File: src/rtl/seg7_pkg.sv
// Shared seven-segment definitions: glyph patterns, digit count, line
// polarities and the anode-to-digit select helper.
package seg7_pkg;

  // Number of multiplexed digits on the display.
  localparam int DIGITS = 4;

  // Asserted level of each display line group as it appears on the pins.
  localparam logic SEG_ON = 1'b0;
  localparam logic DP_ON  = 1'b0;
  localparam logic AN_ON  = 1'b0;

  // Active-high glyph patterns, bit order g..a (bit0 = segment a).
  localparam logic [6:0] GLYPH_0 = 7'h3F;
  localparam logic [6:0] GLYPH_1 = 7'h06;
  localparam logic [6:0] GLYPH_2 = 7'h5B;
  localparam logic [6:0] GLYPH_3 = 7'h4F;
  localparam logic [6:0] GLYPH_4 = 7'h66;
  localparam logic [6:0] GLYPH_5 = 7'h6D;
  localparam logic [6:0] GLYPH_6 = 7'h7D;
  localparam logic [6:0] GLYPH_7 = 7'h07;
  localparam logic [6:0] GLYPH_8 = 7'h7F;
  localparam logic [6:0] GLYPH_9 = 7'h6F;
  localparam logic [6:0] GLYPH_A = 7'h77;
  localparam logic [6:0] GLYPH_B = 7'h7C;
  localparam logic [6:0] GLYPH_C = 7'h39;
  localparam logic [6:0] GLYPH_D = 7'h5E;
  localparam logic [6:0] GLYPH_E = 7'h79;
  localparam logic [6:0] GLYPH_F = 7'h71;

  // Result of looking at the anode lines: hit is set only when exactly one
  // digit is driven, idx names that digit.
  typedef struct packed {
    logic       hit;
    logic [1:0] idx;
  } digit_sel_t;

  // Blank (no anode) and ghosting (several anodes) samples give hit = 0.
  function automatic digit_sel_t activeDigit(input logic [DIGITS-1:0] anPins);
    logic [DIGITS-1:0] anAct;
    digit_sel_t        sel;
    anAct   = (AN_ON == 1'b0) ? ~anPins : anPins;
    sel.hit = $onehot(anAct);
    sel.idx = 2'd0;
    for (int i = 0; i < DIGITS; i++) begin
      if (anAct[i]) begin
        sel.idx = 2'(i);
      end
    end
    return sel;
  endfunction

endpackage

File: src/rtl/seg_scan_decoder_if.sv
// Display-side lines coming into the scan decoder plus the recovered
// value/status lines going out of it.
interface seg_scan_decoder_if;
  import seg7_pkg::*;

  logic [6:0]        seg_n;
  logic              dp_n;
  logic [DIGITS-1:0] an_n;

  logic [15:0]       value_out;
  logic [DIGITS-1:0] dp_out;
  logic              value_valid;
  logic              value_changed;
  logic              digit_err;
  logic              scan_lost;

  // The side driving the display pins and watching the results.
  modport master (
    output seg_n, dp_n, an_n,
    input  value_out, dp_out, value_valid, value_changed, digit_err, scan_lost
  );

  // The decoder itself.
  modport slave (
    input  seg_n, dp_n, an_n,
    output value_out, dp_out, value_valid, value_changed, digit_err, scan_lost
  );

endinterface

File: src/rtl/seg7_glyph_decode.sv
// Turns an active-high seven-segment pattern back into its hex nibble.
// Patterns outside the sixteen known glyphs report valid_o = 0.
module seg7_glyph_decode
  import seg7_pkg::*;
(
  input  logic [6:0] glyph_i,
  output logic       valid_o,
  output logic [3:0] nibble_o
);

  // Exact-match lookup; a partially lit or corrupted glyph is never guessed.
  always_comb begin
    valid_o  = 1'b1;
    nibble_o = 4'h0;
    case (glyph_i)
      GLYPH_0: nibble_o = 4'h0;
      GLYPH_1: nibble_o = 4'h1;
      GLYPH_2: nibble_o = 4'h2;
      GLYPH_3: nibble_o = 4'h3;
      GLYPH_4: nibble_o = 4'h4;
      GLYPH_5: nibble_o = 4'h5;
      GLYPH_6: nibble_o = 4'h6;
      GLYPH_7: nibble_o = 4'h7;
      GLYPH_8: nibble_o = 4'h8;
      GLYPH_9: nibble_o = 4'h9;
      GLYPH_A: nibble_o = 4'hA;
      GLYPH_B: nibble_o = 4'hB;
      GLYPH_C: nibble_o = 4'hC;
      GLYPH_D: nibble_o = 4'hD;
      GLYPH_E: nibble_o = 4'hE;
      GLYPH_F: nibble_o = 4'hF;
      default: valid_o  = 1'b0;
    endcase
  end

endmodule

File: src/rtl/seg_scan_decoder.sv
// Receiver for a multiplexed 4-digit seven-segment display. Each digit dwell
// must be stable for STABLE_CYCLES samples before it is taken; four distinct
// digits make a frame, and a clean frame updates value_out/dp_out.
module seg_scan_decoder
  import seg7_pkg::*;
#(
  parameter int STABLE_CYCLES  = 16,
  parameter int TIMEOUT_CYCLES = 1048576
)
(
  input logic          fpga_clk1,
  input logic          rst,
  seg_scan_decoder_if.slave bus
);

  localparam int SW = $clog2(STABLE_CYCLES);
  localparam int IW = $clog2(TIMEOUT_CYCLES + 1);
  localparam logic [SW-1:0] STAB_MAX  = SW'(STABLE_CYCLES - 1);
  localparam logic [SW-1:0] STAB_LAST = SW'(STABLE_CYCLES - 2);
  localparam logic [IW-1:0] IDLE_MAX  = IW'(TIMEOUT_CYCLES);

  // Registered copy of the pins; everything downstream works on these.
  logic [6:0]        segN_q;
  logic              dpN_q;
  logic [DIGITS-1:0] anN_q;
  logic [11:0]       samplePrev_q;

  logic [SW-1:0]     stabCnt_q, stabCnt_d;
  logic [IW-1:0]     idleCnt_q, idleCnt_d;

  logic [DIGITS-1:0]       seen_q, seen_d;
  logic                    frameBad_q, frameBad_d;
  logic [DIGITS-1:0][3:0]  shadow_q, shadow_d;
  logic [DIGITS-1:0]       dpShadow_q, dpShadow_d;

  logic [15:0]       valueOut_q, valueOut_d;
  logic [DIGITS-1:0] dpOut_q, dpOut_d;
  logic              valueValid_q, valueValid_d;
  logic              valueChanged_q, valueChanged_d;
  logic              digitErr_q, digitErr_d;
  logic              scanLost_q, scanLost_d;

  logic [11:0]  sample;
  digit_sel_t   sel;
  logic         sameSample;
  logic         accept;
  logic [6:0]   segActive;
  logic         dpActive;
  logic         glyphValid;
  logic [3:0]   glyphNibble;
  logic         frameDone;
  logic         timedOut;

  assign sample     = {anN_q, segN_q, dpN_q};
  assign sel        = activeDigit(anN_q);
  assign sameSample = (sample == samplePrev_q);
  assign segActive  = (SEG_ON == 1'b0) ? ~segN_q : segN_q;
  assign dpActive   = (DP_ON == 1'b0) ? ~dpN_q : dpN_q;
  assign frameDone  = (seen_q == {DIGITS{1'b1}});

  seg7_glyph_decode u_glyph (
    .glyph_i  (segActive),
    .valid_o  (glyphValid),
    .nibble_o (glyphNibble)
  );

  // One pipeline stage on the pins, plus the previous sample for the
  // stability compare. Pins reset to the idle (all-off) level.
  always_ff @(posedge fpga_clk1) begin
    if (rst) begin
      segN_q       <= {7{~SEG_ON}};
      dpN_q        <= ~DP_ON;
      anN_q        <= {DIGITS{~AN_ON}};
      samplePrev_q <= {{DIGITS{~AN_ON}}, {7{~SEG_ON}}, ~DP_ON};
    end else begin
      segN_q       <= bus.seg_n;
      dpN_q        <= bus.dp_n;
      anN_q        <= bus.an_n;
      samplePrev_q <= sample;
    end
  end

  // Dwell counter: accept fires once on the step to STAB_MAX, then the
  // counter parks there so a long dwell is never taken twice.
  always_comb begin
    stabCnt_d = '0;
    accept    = 1'b0;
    if (sel.hit && sameSample) begin
      if (stabCnt_q == STAB_MAX) begin
        stabCnt_d = STAB_MAX;
      end else begin
        stabCnt_d = stabCnt_q + 1'b1;
        accept    = (stabCnt_q == STAB_LAST);
      end
    end
  end

  // Idle timer since the last accepted digit; scan_lost mirrors saturation,
  // so it drops one cycle after the next acceptance.
  always_comb begin
    idleCnt_d = idleCnt_q;
    if (accept) begin
      idleCnt_d = '0;
    end else if (idleCnt_q != IDLE_MAX) begin
      idleCnt_d = idleCnt_q + 1'b1;
    end
    timedOut   = (idleCnt_d == IDLE_MAX);
    scanLost_d = timedOut;
  end

  // Frame assembly: completion and timeout empty the frame first, then a
  // newly accepted digit is merged on top. A digit that disagrees with what
  // was already seen for its position means the source changed mid-scan, so
  // the frame restarts from that digit. Undecodable digits always restart or
  // poison the frame.
  always_comb begin
    seen_d         = seen_q;
    frameBad_d     = frameBad_q;
    shadow_d       = shadow_q;
    dpShadow_d     = dpShadow_q;
    valueOut_d     = valueOut_q;
    dpOut_d        = dpOut_q;
    valueValid_d   = 1'b0;
    valueChanged_d = 1'b0;
    digitErr_d     = 1'b0;

    if (frameDone) begin
      if (!frameBad_q) begin
        valueOut_d     = shadow_q;
        dpOut_d        = dpShadow_q;
        valueValid_d   = 1'b1;
        valueChanged_d = (shadow_q != valueOut_q);
      end
      seen_d     = '0;
      frameBad_d = 1'b0;
    end

    if (timedOut) begin
      seen_d     = '0;
      frameBad_d = 1'b0;
    end

    if (accept) begin
      digitErr_d = ~glyphValid;
      if (!seen_d[sel.idx]) begin
        shadow_d[sel.idx]   = glyphNibble;
        dpShadow_d[sel.idx] = dpActive;
        seen_d[sel.idx]     = 1'b1;
        if (!glyphValid) begin
          frameBad_d = 1'b1;
        end
      end else if (!glyphValid || (glyphNibble != shadow_d[sel.idx]) ||
                   (dpActive != dpShadow_d[sel.idx])) begin
        seen_d              = '0;
        seen_d[sel.idx]     = 1'b1;
        shadow_d[sel.idx]   = glyphNibble;
        dpShadow_d[sel.idx] = dpActive;
        frameBad_d          = ~glyphValid;
      end
    end
  end

  // State and output registers; reset drops any partial frame.
  always_ff @(posedge fpga_clk1) begin
    if (rst) begin
      stabCnt_q      <= '0;
      idleCnt_q      <= '0;
      seen_q         <= '0;
      frameBad_q     <= 1'b0;
      shadow_q       <= '0;
      dpShadow_q     <= '0;
      valueOut_q     <= '0;
      dpOut_q        <= '0;
      valueValid_q   <= 1'b0;
      valueChanged_q <= 1'b0;
      digitErr_q     <= 1'b0;
      scanLost_q     <= 1'b0;
    end else begin
      stabCnt_q      <= stabCnt_d;
      idleCnt_q      <= idleCnt_d;
      seen_q         <= seen_d;
      frameBad_q     <= frameBad_d;
      shadow_q       <= shadow_d;
      dpShadow_q     <= dpShadow_d;
      valueOut_q     <= valueOut_d;
      dpOut_q        <= dpOut_d;
      valueValid_q   <= valueValid_d;
      valueChanged_q <= valueChanged_d;
      digitErr_q     <= digitErr_d;
      scanLost_q     <= scanLost_d;
    end
  end

  assign bus.value_out     = valueOut_q;
  assign bus.dp_out        = dpOut_q;
  assign bus.value_valid   = valueValid_q;
  assign bus.value_changed = valueChanged_q;
  assign bus.digit_err     = digitErr_q;
  assign bus.scan_lost     = scanLost_q;

endmodule

File: src/flat_wrapper.sv
// flat-port wrapper written by rule: the top's interface ports become plain ports
module seg_scan_decoder_flat import seg7_pkg::*;
#(
  parameter int STABLE_CYCLES  = 16,
  parameter int TIMEOUT_CYCLES = 1048576
)
  (fpga_clk1, rst, bus_seg_n, bus_dp_n, bus_an_n, bus_value_out, bus_dp_out, bus_value_valid, bus_value_changed, bus_digit_err, bus_scan_lost);
  seg_scan_decoder_if bus_i ();
  input logic fpga_clk1;
  input logic rst;
  input wire logic [$bits(bus_i.seg_n)-1:0] bus_seg_n;
  input wire logic [$bits(bus_i.dp_n)-1:0] bus_dp_n;
  input wire logic [$bits(bus_i.an_n)-1:0] bus_an_n;
  output wire logic [$bits(bus_i.value_out)-1:0] bus_value_out;
  output wire logic [$bits(bus_i.dp_out)-1:0] bus_dp_out;
  output wire logic [$bits(bus_i.value_valid)-1:0] bus_value_valid;
  output wire logic [$bits(bus_i.value_changed)-1:0] bus_value_changed;
  output wire logic [$bits(bus_i.digit_err)-1:0] bus_digit_err;
  output wire logic [$bits(bus_i.scan_lost)-1:0] bus_scan_lost;
  assign bus_i.seg_n = bus_seg_n;
  assign bus_i.dp_n = bus_dp_n;
  assign bus_i.an_n = bus_an_n;
  assign bus_value_out = bus_i.value_out;
  assign bus_dp_out = bus_i.dp_out;
  assign bus_value_valid = bus_i.value_valid;
  assign bus_value_changed = bus_i.value_changed;
  assign bus_digit_err = bus_i.digit_err;
  assign bus_scan_lost = bus_i.scan_lost;
  seg_scan_decoder #(.STABLE_CYCLES(STABLE_CYCLES), .TIMEOUT_CYCLES(TIMEOUT_CYCLES)) u_core (.fpga_clk1(fpga_clk1), .rst(rst), .bus(bus_i));
endmodule
File: config.mk
export PLATFORM = asap7
export DESIGN_NAME = seg_scan_decoder_flat
export DESIGN_NICKNAME = d
export VERILOG_FILES = /design/src/rtl/seg7_pkg.sv /design/src/rtl/seg_scan_decoder_if.sv /design/src/rtl/seg7_glyph_decode.sv /design/src/rtl/seg_scan_decoder.sv /design/src/flat_wrapper.sv
export SDC_FILE = /design/constraint.sdc
export NUM_CORES = 1
export LEC_CHECK = 0
export ABC_AREA = 1
export BUFFER_PORTS_ARGS = -buffer_cell BUFx2_ASAP7_75t_R
export CAP_MARGIN = 20
export CORE_ASPECT_RATIO = 1.25
export CORE_UTILIZATION = 60
export CORNER = BC
export DETAILED_ROUTE_END_ITERATION = 12
export PLACE_DENSITY = 0.81
export SLEW_MARGIN = 25
export SYNTH_ARGS = -nofsm -noshare
export SYNTH_HDL_FRONTEND = slang
export SYNTH_SLANG_ARGS = --single-unit
File: constraint.sdc
# times in ps, capacitances in fF
create_clock -name fpga_clk1 -period 800 [get_ports fpga_clk1]
set_input_delay 80 -clock fpga_clk1 [delete_from_list [all_inputs] [get_ports fpga_clk1]]
set_output_delay 80 -clock fpga_clk1 [all_outputs]
set_load 1 [all_outputs]
---- Yosys cells after proc, flatten, opt, wreduce, memory -nomap -nowiden ----
Index checks and enable logic that the tools add are counted.
cells by class
  $add $sub $neg .......................... 5
  multiply operators ...................... 0
  divide/modulo/power cells ............... 0
  order comparisons ....................... 2
  equal/unequal tests ..................... 27
  shift-type cells ........................ 0
  multiplexer cells ....................... 38
  bitwise gates (word level) .............. 9
  reductions and logical operators ........ 12
operator list
  cell                                           count
  == test 7 bit, second input constant           12
  one-hot mux 4 bit (15 select lines)            1
  2-to-1 mux 21 bit                              2
  2-to-1 mux 4 bit                               10
  2-to-1 mux 16 bit                              2
  adder 21 x 1 -> 21 bit, second input constant  1
  == test 21 bit, second input constant          1
  != test 21 bit, second input constant          1
  bitwise mux 16 bit                             1
  != test 16 bit                                 1
  OR reduction 16 bit                            1
  == test 7 x 3 -> 1 bit, second input constant  2
  == test 7 x 6 -> 1 bit, second input constant  2
  2-to-1 mux 1 bit                               14
  == test 12 bit                                 1
  == test 4 bit, second input constant           3
  binary-select mux 4 bit (select 2 bit)         1
  demux 4 bit (select 2 bit)                     1
  NOT 7 bit                                      1
  NOT 1 bit                                      6
  OR reduction 2 bit                             3
  adder 1 x 1 -> 2 bit                           2
  adder 4 x 1 -> 4 bit, second input constant    1
  binary-select mux 1 bit (select 2 bit)         2
  other kinds (17)                               21
word-level totals
  register bits after elaboration ......... 98
  bits in latches ......................... 0
  memory bits (writable) .................. 0
  bits in read-only memories .............. 0
  bits of input ports ..................... 14
  output and inout port bits .............. 24
  memories ................................ 0

---- Depth between registers and ports, before layout ----
Gate-level depths: netlist of run 1.
  depth in word-level cells ............... 13
  mapped depth ............................ 20

---- Modules after synthesis ----
From an unflattened synthesis of run 1, not the netlist that was laid out.
second synthesis, totals
  cells, all modules ...................... 812
  area, all modules ....................... 101.783 um^2
by module, submodules not included
  module             times used  cells each  area each (um^2)  sequential area each (um^2)
  seg_scan_decoder   1           738         92.714            28.577
  seg7_glyph_decode  1           74          9.069             0.000

---- Worst setup path before layout of run 1 ----
Ideal clock, no wire load.
  kind .................................... reg-to-reg
  start ................................... reg u_core.stabCnt_q[1]
  end ..................................... reg u_core.shadow_q[12] (netlist bit)
  arrival time ............................ 324.8 ps
  path slack .............................. 459.9 ps
  stages on the path, launching flop included .. 20
  period minus slack after synthesis ...... 340.1 ps
  cell sequence ........................... DFFHQNx1 > INVx2 > NAND2x1 > NOR2x2 > NAND2x2 > NOR2x2 > NAND2x2 > NOR2x2 > AOI21x1 > NOR2x2 > NAND2x2 > NOR2x2 > NAND2x2 > AOI21x1 > AOI21x1 > OAI21x1 > BUFx12f > NAND2x2 > OAI21x1 > NOR2x2
between the ends
  word-level cells in the longest chain between the ends .. 10
  elaborated cells on any way between the ends .. 12
ends and longest elaborated chain
  what                                    RTL line                                        source
  from (decl)                             seg_scan_decoder.sv:28                          logic [SW-1:0] stabCnt_q, stabCnt_d;
  from (signal assigned)                  seg_scan_decoder.sv:179                         stabCnt_q <= stabCnt_d;
  == test 4 bit (on tied branches)        seg_scan_decoder.sv:93, seg_scan_decoder.sv:89
  2-to-1 mux 1 bit (*)                    seg_scan_decoder.sv:89                          if (stabCnt_q == STAB_MAX) begin
  2-to-1 mux 1 bit (*)                    seg_scan_decoder.sv:88                          if (sel.hit && sameSample) begin
  2-to-1 mux 21 bit                       seg_scan_decoder.sv:102                         if (accept) begin
  == test 21 bit                          seg_scan_decoder.sv:107                         timedOut = (idleCnt_d == IDLE_MAX);
  2-to-1 mux 4 bit                        seg_scan_decoder.sv:138                         if (timedOut) begin
  binary-select mux 1 bit (select 2 bit)  seg_scan_decoder.sv:145                         if (!seen_d[sel.idx]) begin
  2-to-1 mux 1 bit (implied by the code)  seg_scan_decoder.sv:145
  != test 2 bit (no line)                 n/a
  AND reduction 2 bit (no line)           n/a
  to (signal assigned)                    seg_scan_decoder.sv:183                         shadow_q <= shadow_d;
  to (decl)                               seg_scan_decoder.sv:33                          logic [DIGITS-1:0][3:0] shadow_q, shadow_d;
Every way passes the cells marked *; elsewhere a longest branch is shown, timed or not. The select of a mux whose other input is x is not followed.
A chain may end at the register's enable or synchronous reset.

---- Worst setup path after layout of run 1 ----
  start ................................... reg u_core.anN_q[3]
  end ..................................... reg u_core.shadow_q[3] (netlist bit)
between the ends
  word-level cells in the longest chain between the ends .. 13
  elaborated cells on any way between the ends .. 31
ends and longest elaborated chain
  what                                        RTL line                 source
  from (decl)                                 seg_scan_decoder.sv:25   logic [DIGITS-1:0] anN_q;
  from (signal assigned)                      seg_scan_decoder.sv:73   anN_q <= {DIGITS{~AN_ON}};
  from (signal assigned)                      seg_scan_decoder.sv:78   anN_q <= bus.an_n;
  NOT 4 bit                                   seg7_pkg.sv:42           anAct = (AN_ON == 1'b0) ? ~anPins : anPins;
  adder 1 x 1 -> 2 bit (implied by the code)  seg7_pkg.sv:43           sel.hit = $onehot(anAct);
  adder 3 bit (implied by the code)           seg7_pkg.sv:43
  == test 3 x 1 -> 1 bit                      seg7_pkg.sv:43
  logical AND 1 bit                           seg_scan_decoder.sv:88
  2-to-1 mux 1 bit                            seg_scan_decoder.sv:88
  2-to-1 mux 21 bit                           seg_scan_decoder.sv:102
  == test 21 bit                              seg_scan_decoder.sv:107
  2-to-1 mux 4 bit                            seg_scan_decoder.sv:138
  binary-select mux 1 bit (select 2 bit)      seg_scan_decoder.sv:145
  2-to-1 mux 1 bit (implied by the code)      seg_scan_decoder.sv:145
  != test 2 bit (no line)                     n/a
  AND reduction 2 bit (no line)               n/a
Several ways; a longest one is shown, not always the timed one. The select of a mux whose other input is x is not followed.

==> impl_metrics.yaml, run 1 <==
setup_path:
  reg2reg_to: "u_core.shadow_q[3]"
  r2r-start: "u_core.anN_q[3]"
  crit_type: "reg -> reg"
  endpoint_kind: "flop"
  cp_data_arrival_time_ps: 511
  critPathLaunchType: "flop"
  worstSetupStartpoint: "u_core.anN_q[3]"
  reg2reg_slack_ps: 332
  reg2reg_depth: 15
  crit_required_ps: 843
  crit_fanout: 12
timing:
  post-route-min-period_ps: 468.3
  tns_ps: 0
  slew_viol_final: 0
  fmax_mhz: 2135
  finalClockSkew_ps: 4.128
  hold_viol: 0
  setup_viol: 0
  period_share_pct: 58.54
  slew_headroom_pct: 58.01
  worst_pin_slew_ps: 134.4
  rsz0062_at_grt: "no"
synthesis:
  async_flop_share_pct: 0
  avgSynthCellArea_sq_um: 0.1216
  post-synth-top-count-cell: "NAND2x1"
  seq_area_frac_synth_pct: 29.79
  synth.ff_latch_count: 98
  synthesis.area_sq_um: 95.92
  synth_warnings: 1
  syn_inst: 789
  synth_largest_area_cell: "DFFHQNx1"
  synth_top_area_share_pct: 29.79
  ys_top_cells_by_area: "DFFHQNx1, NAND2x1, NOR2x1, INVx1, OAI21x1"
  synth_top_flop_cell: "DFFHQNx1"
  syn_nets: 803
  ys_top_cells_by_count: "NAND2x1, INVx1, NOR2x1"
  post_synth_num_cell_types: 35
cells_and_area:
  final_util_pct: 64.57
  synthToLayoutAreaGrowth_pct: 6.156
  layout.area.seq_sq_um: 28.58
  drive_above_1_share_pct: 27.12
  nets: 824
  fillers: 816
  fin_cells: 919
  antennaDiodeCount: 0
  multiInputGateArea_sq_um: 59.71
  finalInstanceArea_sq_um: 101.8
drt:
  routedWlPerCell_um: 1.876
  dr.first_iter.drc_count: 128
  via_count: 6123
  detail_route.first_pass.iterations: 4
  wl_um: 1724
  drc: 0
  vias_per_cell: 6.663
  ant_nets: 0
floorplanning:
  die_w_um: 13.31
  boundaryPins: 38
  num_rows: 52
  die_h_um: 16.14
  coreArea_sq_um: 157.7
  start_util_pct: 60.83
  die_area_sq_um: 214.8
cts:
  clockRootBuffer: "BUFx4"
  cts_hold_buf: 0
  cts_resized: 0
  cts_tree: "built"
  clkTransAtPathRegs_ps: 24
  cts_setup_buffers: 0
  cts.htree.levels: 3
  cts.sinks: 98
  cts.path.max_buffers: 2
  worstSkewPairLatency_ps: 51
  numCtsBuffers: 9
outcome:
  status: "finished clean"
global_route:
  grt-ovfl-total: 0
  grt_pass1_vias: 6067
  grt_max_degree: 66
  grt_usage_pct: 10.06
  grt_first_pass_wirelength_um: 2816
worst_hold_path:
  worstHoldStart: "bus_seg_n[2]"
  hold_depth: 2
  hold_class: "in -> reg"
  whs_endpoint: "u_core.segN_q[2]"
power:
  ir_drop_mv: 1.336
  p_leak_nw: 68.13
  powerDensity_mw_per_mm2: 3546
  p_total_mw: 0.3610
placement:
  dpl_cell_area_sq_um: 99.09
  routabilityCongestion: 0.5649
  dpl.cell_count: 901
  place_hpwl_um: 1378
  numPortBuffers: 37
job:
  drv_cap: 0
cells by family after synthesis:
group                  Yosys count  synth area share (%)
AND/OR/NAND/NOR                362                 37.48
buffers and inverters          142                 7.965
flip-flops                      98                 29.79
XOR/XNOR                        50                 8.390
AO/OA/AOI/OAI                  137                 16.37
power breakdown:
part / internal (mW) / switching, mW
logic: 0.0221 / 0.0285
clock network: 0.0441 / 0.0756
registers: 0.185 / 0.00541
per-layer routing:
metal	part of all wire, %	wire length [um]	vias up	GRT usage (%)
M1	-	-	2525	-
M2	35	596	3338	19.84
M3	58	1004	227	24.26
M4	5.3	92	33	1.884
M5	1.7	30	0	2.045
M6	0	0	0	0
M7	0	0	-	0
cells in the final DEF, fill, tap and decap left out, types with 2 or more instances in the layout:
cell | synthesis | routed
AND2x2 | 15 | 15
AND2x4 | 10 | 10
AND3x1 | 25 | 25
AND4x1 | 8 | 8
AO21x1 | 19 | 19
AO221x1 | 3 | 3
AO22x1 | 4 | 4
AOI21x1 | 23 | 23
AOI22x1 | 4 | 4
BUFx16f | 0 | 2
BUFx2 | 17 | 37
BUFx4 | 0 | 9
DFFHQNx1 | 98 | 98
INVx1 | 107 | 106
INVx2 | 5 | 6
INVx6 | 0 | 2
INVx8 | 0 | 2
NAND2x1 | 130 | 130
NAND2x2 | 17 | 17
NAND3x1 | 12 | 12
NOR2x1 | 101 | 101
NOR2x2 | 19 | 19
NOR3x1 | 3 | 3
OA211x2 | 22 | 22
OA21x2 | 15 | 15
OAI21x1 | 40 | 40
OAI22x1 | 6 | 6
OR2x2 | 12 | 12
OR4x1 | 5 | 5
OR5x1 | 4 | 4
XNOR2x1 | 2 | 2
XNOR2x2 | 19 | 19
XOR2x2 | 29 | 29
metrics by stage:
stage	hold WS, ps	setup WS [ps]
4_1_cts	38.94	336.2
2_1_floorplan	41.70	459.9
5_1_grt	36.99	319.1
3_5_place_dp	44.88	336.5
3_3_place_gp	43.48	342.3
6_report	39.85	331.7
area by class of cell:
class	count	area share, %
Timing Repair Buffer	40	3.365
Tap cell	104	2.978
Inverter	112	4.897
Sequential cell	98	28.06
Multi-Input combinational cell	549	58.63
Clock buffer	10	1.131
Clock inverter	6	0.9307
worst max path at each step:
stage	to	slack [ps]
after floorplan	u_core.shadow_q[12]	460
after global placement	u_core.shadow_q[12]	342
after detailed placement	u_core.shadow_q[3]	337
after CTS	u_core.shadow_q[3]	336
after global routing	u_core.shadow_q[1]	319
final	u_core.shadow_q[3]	332
critical path, stage by stage (launching register included):
cell and delay [ps]:
DFFHQNx1 77, NOR2x1 51, AND2x2 32, NOR2x1 35, INVx1 28, AO21x1 22
AO21x1 17, NAND2x1 9, XOR2x2 20, AO21x1 17, NOR2x1 11, AND2x2 19
OAI21x1 42, NAND2x2 46, OAI21x1 17, NOR2x2 8
registers in the layout, indices dropped and copies added (netlist names):
name,cells
u_core.bus.scan_lost,1
u_core.samplePrev_q,12
u_core.dpShadow_q,4
u_core.dpN_q,1
u_core.bus.value_changed,1
u_core.segN_q,7
u_core.shadow_q,16
u_core.frameBad_q,1
u_core.idleCnt_q,21
u_core.bus.value_out,16
u_core.stabCnt_q,4
u_core.seen_q,4
u_core.bus.dp_out,4
u_core.anN_q,4
u_core.bus.value_valid,1
u_core.bus.digit_err,1
(Power assumes the default switching activity.)
==> inputs of run 2 (changes only) <==
- clock period: 800 -> 460 ps (I/O delays scaled with it)
==> run 2 against run 1 <==
Sequential power rose by 73%. First-iteration DRC count fell by 13%. Worst setup slack got worse by 290 ps. Non-clock buffer count rose by 4. Critical endpoint is now u_core.shadow_q[1].
==> impl_metrics.yaml, run 2 (synthesis results as in run 1) <==
outcome:
  status: "finished clean"
setup_path:
  path_buf_inv: 0
  endpoint_kind: "flop"
  critPathLaunchType: "flop"
  cp_data_arrival_time_ps: 459
  cpMostUsedCell: "NAND2x2"
  crit_fanout: 12
  crit_required_ps: 503
  crit_type: "reg -> reg"
  max_stage_delay_ps: 73
  path_cells: "XNOR2x2 > NAND2x2 > NOR2x1 > NAND2x1 > NOR2x1 > NAND2x2 > OAI21x1 > NOR3x2 > NAND2x2 > AOI21x1 > NOR2x1 > OAI21x1 > NAND2x2 > AND2x4 > NOR2x2"
  slowest_stage: "DFFHQNx1"
  cp_top_family: "simple AND/OR/NAND/NOR gates"
cts:
  cts_hold_buf: 0
  clockRootBuffer: "BUFx4"
  cts_setup_buffers: 0
  cts.sinks: 98
  cts.path.max_buffers: 2
  cts_resized: 0
  worstSkewPairLatency_ps: 53
  numCtsBuffers: 9
  clkTransAtPathRegs_ps: 26
  cts.htree.levels: 3
  cts_tree: "built"
worst_hold_path:
  hold_class: "in -> reg"
cells_and_area:
  final_cell_mix: "NAND2x1, INVx1, NOR2x1, DFFHQNx1, OAI21x1"
  final_common_cell: "NAND2x1"
  largest_reg_flops: 21
  final_util_pct: 64.71
  antennaDiodeCount: 0
  fin_cells: 923
  drive_above_1_share_pct: 27.47
  multiInputGateArea_sq_um: 59.71
  nets: 828
  fillers: 785
  largest-register: "u_core.idleCnt_q"
  layout.area.seq_sq_um: 28.58
  synthToLayoutAreaGrowth_pct: 6.383
timing:
  worst_pin_slew_ps: 186.3
  finalClockSkew_ps: 5.779
  period_share_pct: 90.40
  slew_viol_final: 0
  post-route-min-period_ps: 415.8
  setup_viol: 0
  tns_ps: 0
  fmax_mhz: 2405
  slew_headroom_pct: 41.78
  hold_viol: 0
  setup_slack_ps: 44.18
  rsz0062_at_grt: "no"
power:
  p_total_mw: 0.6198
  powerDensity_mw_per_mm2: 6074
  p_leak_nw: 67.91
  ir_drop_mv: 2.525
drt:
  detail_route.first_pass.iterations: 4
  vias_per_cell: 6.687
  via_count: 6172
  drc: 0
  wl_um: 1734
  routedWlPerCell_um: 1.879
  ant_nets: 0
  dr.first_iter.drc_count: 112
global_route:
  grt_usage_pct: 10.05
  grt_first_pass_wirelength_um: 2804
  grt_max_degree: 31
  grt_pass1_vias: 6089
  grt-ovfl-total: 0
floorplanning:
  num_rows: 52
  die_h_um: 16.14
  start_util_pct: 60.83
  die_w_um: 13.31
  boundaryPins: 38
  die_area_sq_um: 214.8
  coreArea_sq_um: 157.7
placement:
  numPortBuffers: 37
  dpl.cell_count: 907
  pre_cts_ws_ps: 46.99
  routabilityCongestion: 0.5675
  place_hpwl_um: 1396
job:
  drv_cap: 0
==> run 2: power by group <==
part | total, mW | switching [mW] | internal, mW
Combinational | 0.0883 | 0.0502 | 0.0381
Clock | 0.200 | 0.133 | 0.0677
Sequential | 0.331 | 0.00905 | 0.322
Total | 0.620 | 0.192 | 0.428
==> run 2: worst paths after layout <==
| path | slack [ps] | cells past startpoint | to | from |
|---|---|---|---|---|
| setup reg to reg | 44 | 15 | u_core.shadow_q[1] | u_core.anN_q[1] |
| hold / removal | 5 | 2 | u_core.segN_q[0] | bus_seg_n[0] |
| hold reg to reg | 45 | 1 | u_core.samplePrev_q[4] | u_core.segN_q[3] |
| setup / recovery | 44 | 15 | u_core.shadow_q[1] | u_core.anN_q[1] |
==> run 2: per-stage QoR <==
step | hold slack, ps | instance area (sq um)
2_1_floorplan | 41.70 | 95.92
3_3_place_gp | 43.11 | 99.67
3_5_place_dp | 44.02 | 99.67
4_1_cts | 5.589 | 102.0
5_1_grt | 3.171 | 102.0
6_report | 5.127 | 102.0
==> run 2: cell type report <==
type | count | area share (%)
multi-input cells | 549 | 58.51
flip-flops and latches | 98 | 28.00
inverters | 112 | 4.886
repair buffers | 44 | 3.300
well taps | 104 | 2.972
clock inverters | 6 | 1.314
clock buffers | 10 | 1.014
==> run 2: metal layers <==
layer,part of all wire (%),wire length [um],vias to the layer above,GRT usage (%)
M7,0,0,-,0
M4,6.1,106,42,1.385
M1,-,-,2534,-
M2,34,586,3323,19.60
M6,0,0,0,0
M5,2.2,39,0,2.556
M3,58,1002,273,24.40
==> inputs of run 3 (changes only) <==
- RECOVER_POWER: unset -> 50
==> run 3 against run 2 <==
Non-clock buffer count unchanged. Design area decreased by 0.14%. First-iteration DRC count increased by 0.89%. Largest power group unchanged. Sequential cell count unchanged. Clock power about the same. Cell count unchanged. Combinational power about the same. Total power about the same. Clock skew decreased by 0.14 ps. Critical path depth increased by 1. Sequential share of layout area about the same. Via count about the same.
==> impl_metrics.yaml, run 3 (synthesis results as in run 1) <==
setup_path:
  cp_top_family: "simple AND/OR/NAND/NOR gates"
  crit_required_ps: 503
  worstSetupStartpoint: "u_core.dpN_q"
  cpMostUsedCell: "NOR2x2"
  slowest_stage: "DFFHQNx1"
  path_buf_inv: 0
  r2r-start: "u_core.dpN_q"
  path_cells: "XNOR2x1 > NAND2x2 > NOR2x2 > NAND2x1 > NOR2x2 > AOI21x1 > NOR2x2 > NAND2x2 > NOR2x2 > NAND2x2 > AOI21x1 > AOI21x1 > OAI21x1 > NAND2x2 > OAI21x1 > NOR2x2"
  endpoint_kind: "flop"
  cp_data_arrival_time_ps: 468
  crit_type: "reg -> reg"
  max_stage_delay_ps: 64
  crit_fanout: 10
  critPathLaunchType: "flop"
floorplanning:
  coreArea_sq_um: 157.7
  die_area_sq_um: 214.8
  num_rows: 52
  boundaryPins: 38
  start_util_pct: 60.83
  die_h_um: 16.14
  die_w_um: 13.31
cells_and_area:
  synthToLayoutAreaGrowth_pct: 6.232
  nets: 828
  antennaDiodeCount: 0
  layout.area.seq_sq_um: 28.58
  fin_cells: 923
  final_cell_mix: "NAND2x1, INVx1, NOR2x1, DFFHQNx1, OAI21x1"
  multiInputGateArea_sq_um: 59.59
  largest-register: "u_core.idleCnt_q"
  final_util_pct: 64.62
  drive_above_1_share_pct: 27.11
  finalInstanceArea_sq_um: 101.9
  fillers: 789
  final_common_cell: "NAND2x1"
  largest_reg_flops: 21
power:
  powerDensity_mw_per_mm2: 6082
  comb_power_share_pct: 14.2
  power_frac_clock_pct: 32.3
  p_leak_nw: 67.73
  ir_drop_mv: 2.524
  p_sw_mw: 0.1914
  p_int_mw: 0.4282
  p_total_mw: 0.6197
  p_sw_share_pct: 30.89
  pwr-share-seq_pct: 53.5
placement:
  routabilityCongestion: 0.5675
  dpl.cell_count: 907
  numPortBuffers: 37
  pre_cts_ws_ps: 46.99
  dpl_cell_area_sq_um: 99.67
  place_hpwl_um: 1396
drt:
  dr_wl_m3_um: 1000
  drt-m2-wl_um: 587
  via_count: 6173
  drc: 0
  vias_per_cell: 6.688
  ant_nets: 0
  wl_um: 1734
  dr.first_iter.drc_count: 113
  routedWlPerCell_um: 1.879
  wl_m4_um: 107
  detail_route.first_pass.iterations: 4
cts:
  worstSkewPairLatency_ps: 53
  cts_tree: "built"
  cts_hold_buf: 0
  cts_resized: 0
  cts.path.max_buffers: 2
  clockRootBuffer: "BUFx4"
  cts.sinks: 98
  cts_setup_buffers: 0
  clkTransAtPathRegs_ps: 26
  cts.htree.levels: 3
  numCtsBuffers: 9
timing:
  post-route-min-period_ps: 425.4
  whs_ps: 5.132
  rsz0062_at_grt: "no"
  setup_viol: 0
  worst_pin_slew_ps: 215.0
  slew_headroom_pct: 32.82
  fmax_mhz: 2351
  period_share_pct: 92.48
  setup_slack_ps: 34.58
  finalClockSkew_ps: 5.642
  slew_viol_final: 0
  hold_viol: 0
  tns_ps: 0
global_route:
  grt_pass1_vias: 6089
  grt_max_degree: 31
  grt_first_pass_wirelength_um: 2804
  grt-ovfl-total: 0
  grt_usage_pct: 10.05
job:
  drv_cap: 0
worst_hold_path:
  worstHoldStart: "bus_seg_n[0]"
  hold_class: "in -> reg"
outcome:
  status: "finished clean"
## run 3: power groups by stage
stage | sequential [mW] | clock [mW] | combinational (mW)
6_report | 0.331 | 0.200 | 0.0881
4_1_cts | 0.331 | 0.200 | 0.0881
3_5_place_dp | 0.344 | 0 | 0.0879
2_1_floorplan | 0.339 | 0 | 0.0860
3_3_place_gp | 0.344 | 0 | 0.0871
5_1_grt | 0.332 | 0.209 | 0.0915
## run 3: final timing paths
| path | end | slack, ps | depth (start not counted) |
|---|---|---|---|
| worst max-delay path | u_core.shadow_q[1] | 35 | 16 |
| worst min-delay path | u_core.segN_q[0] | 5 | 2 |
| worst max register to register | u_core.shadow_q[1] | 35 | 16 |
| worst min register to register | u_core.samplePrev_q[4] | 45 | 1 |
## run 3: worst reg2reg max path, stage by stage (launching register included)
cell	delay (ps)
DFFHQNx1	64
XNOR2x1	36
NAND2x2	35
NOR2x2	12
NAND2x1	29
NOR2x2	23
AOI21x1	20
NOR2x2	13
NAND2x2	12
NOR2x2	11
NAND2x2	17
AOI21x1	13
AOI21x1	16
OAI21x1	42
NAND2x2	48
OAI21x1	20
NOR2x2	9
## run 3: final cells by class
| class | count | area share (%) |
|---|---|---|
| Clock buffer | 10 | 1.016 |
| Clock inverter | 6 | 1.316 |
| Inverter | 112 | 4.879 |
| Multi-Input combinational cell | 549 | 58.48 |
| Sequential cell | 98 | 28.04 |
| Tap cell | 104 | 2.976 |
| Timing Repair Buffer | 44 | 3.291 |
## run 3: layer usage
layer	track usage (%)	up-vias	part of all wire, %
M6	0	0	0
M7	0	-	0
M2	19.60	3326	34
M1	-	2534	-
M3	24.40	273	58
M5	2.556	0	2.2
M4	1.385	40	6.2
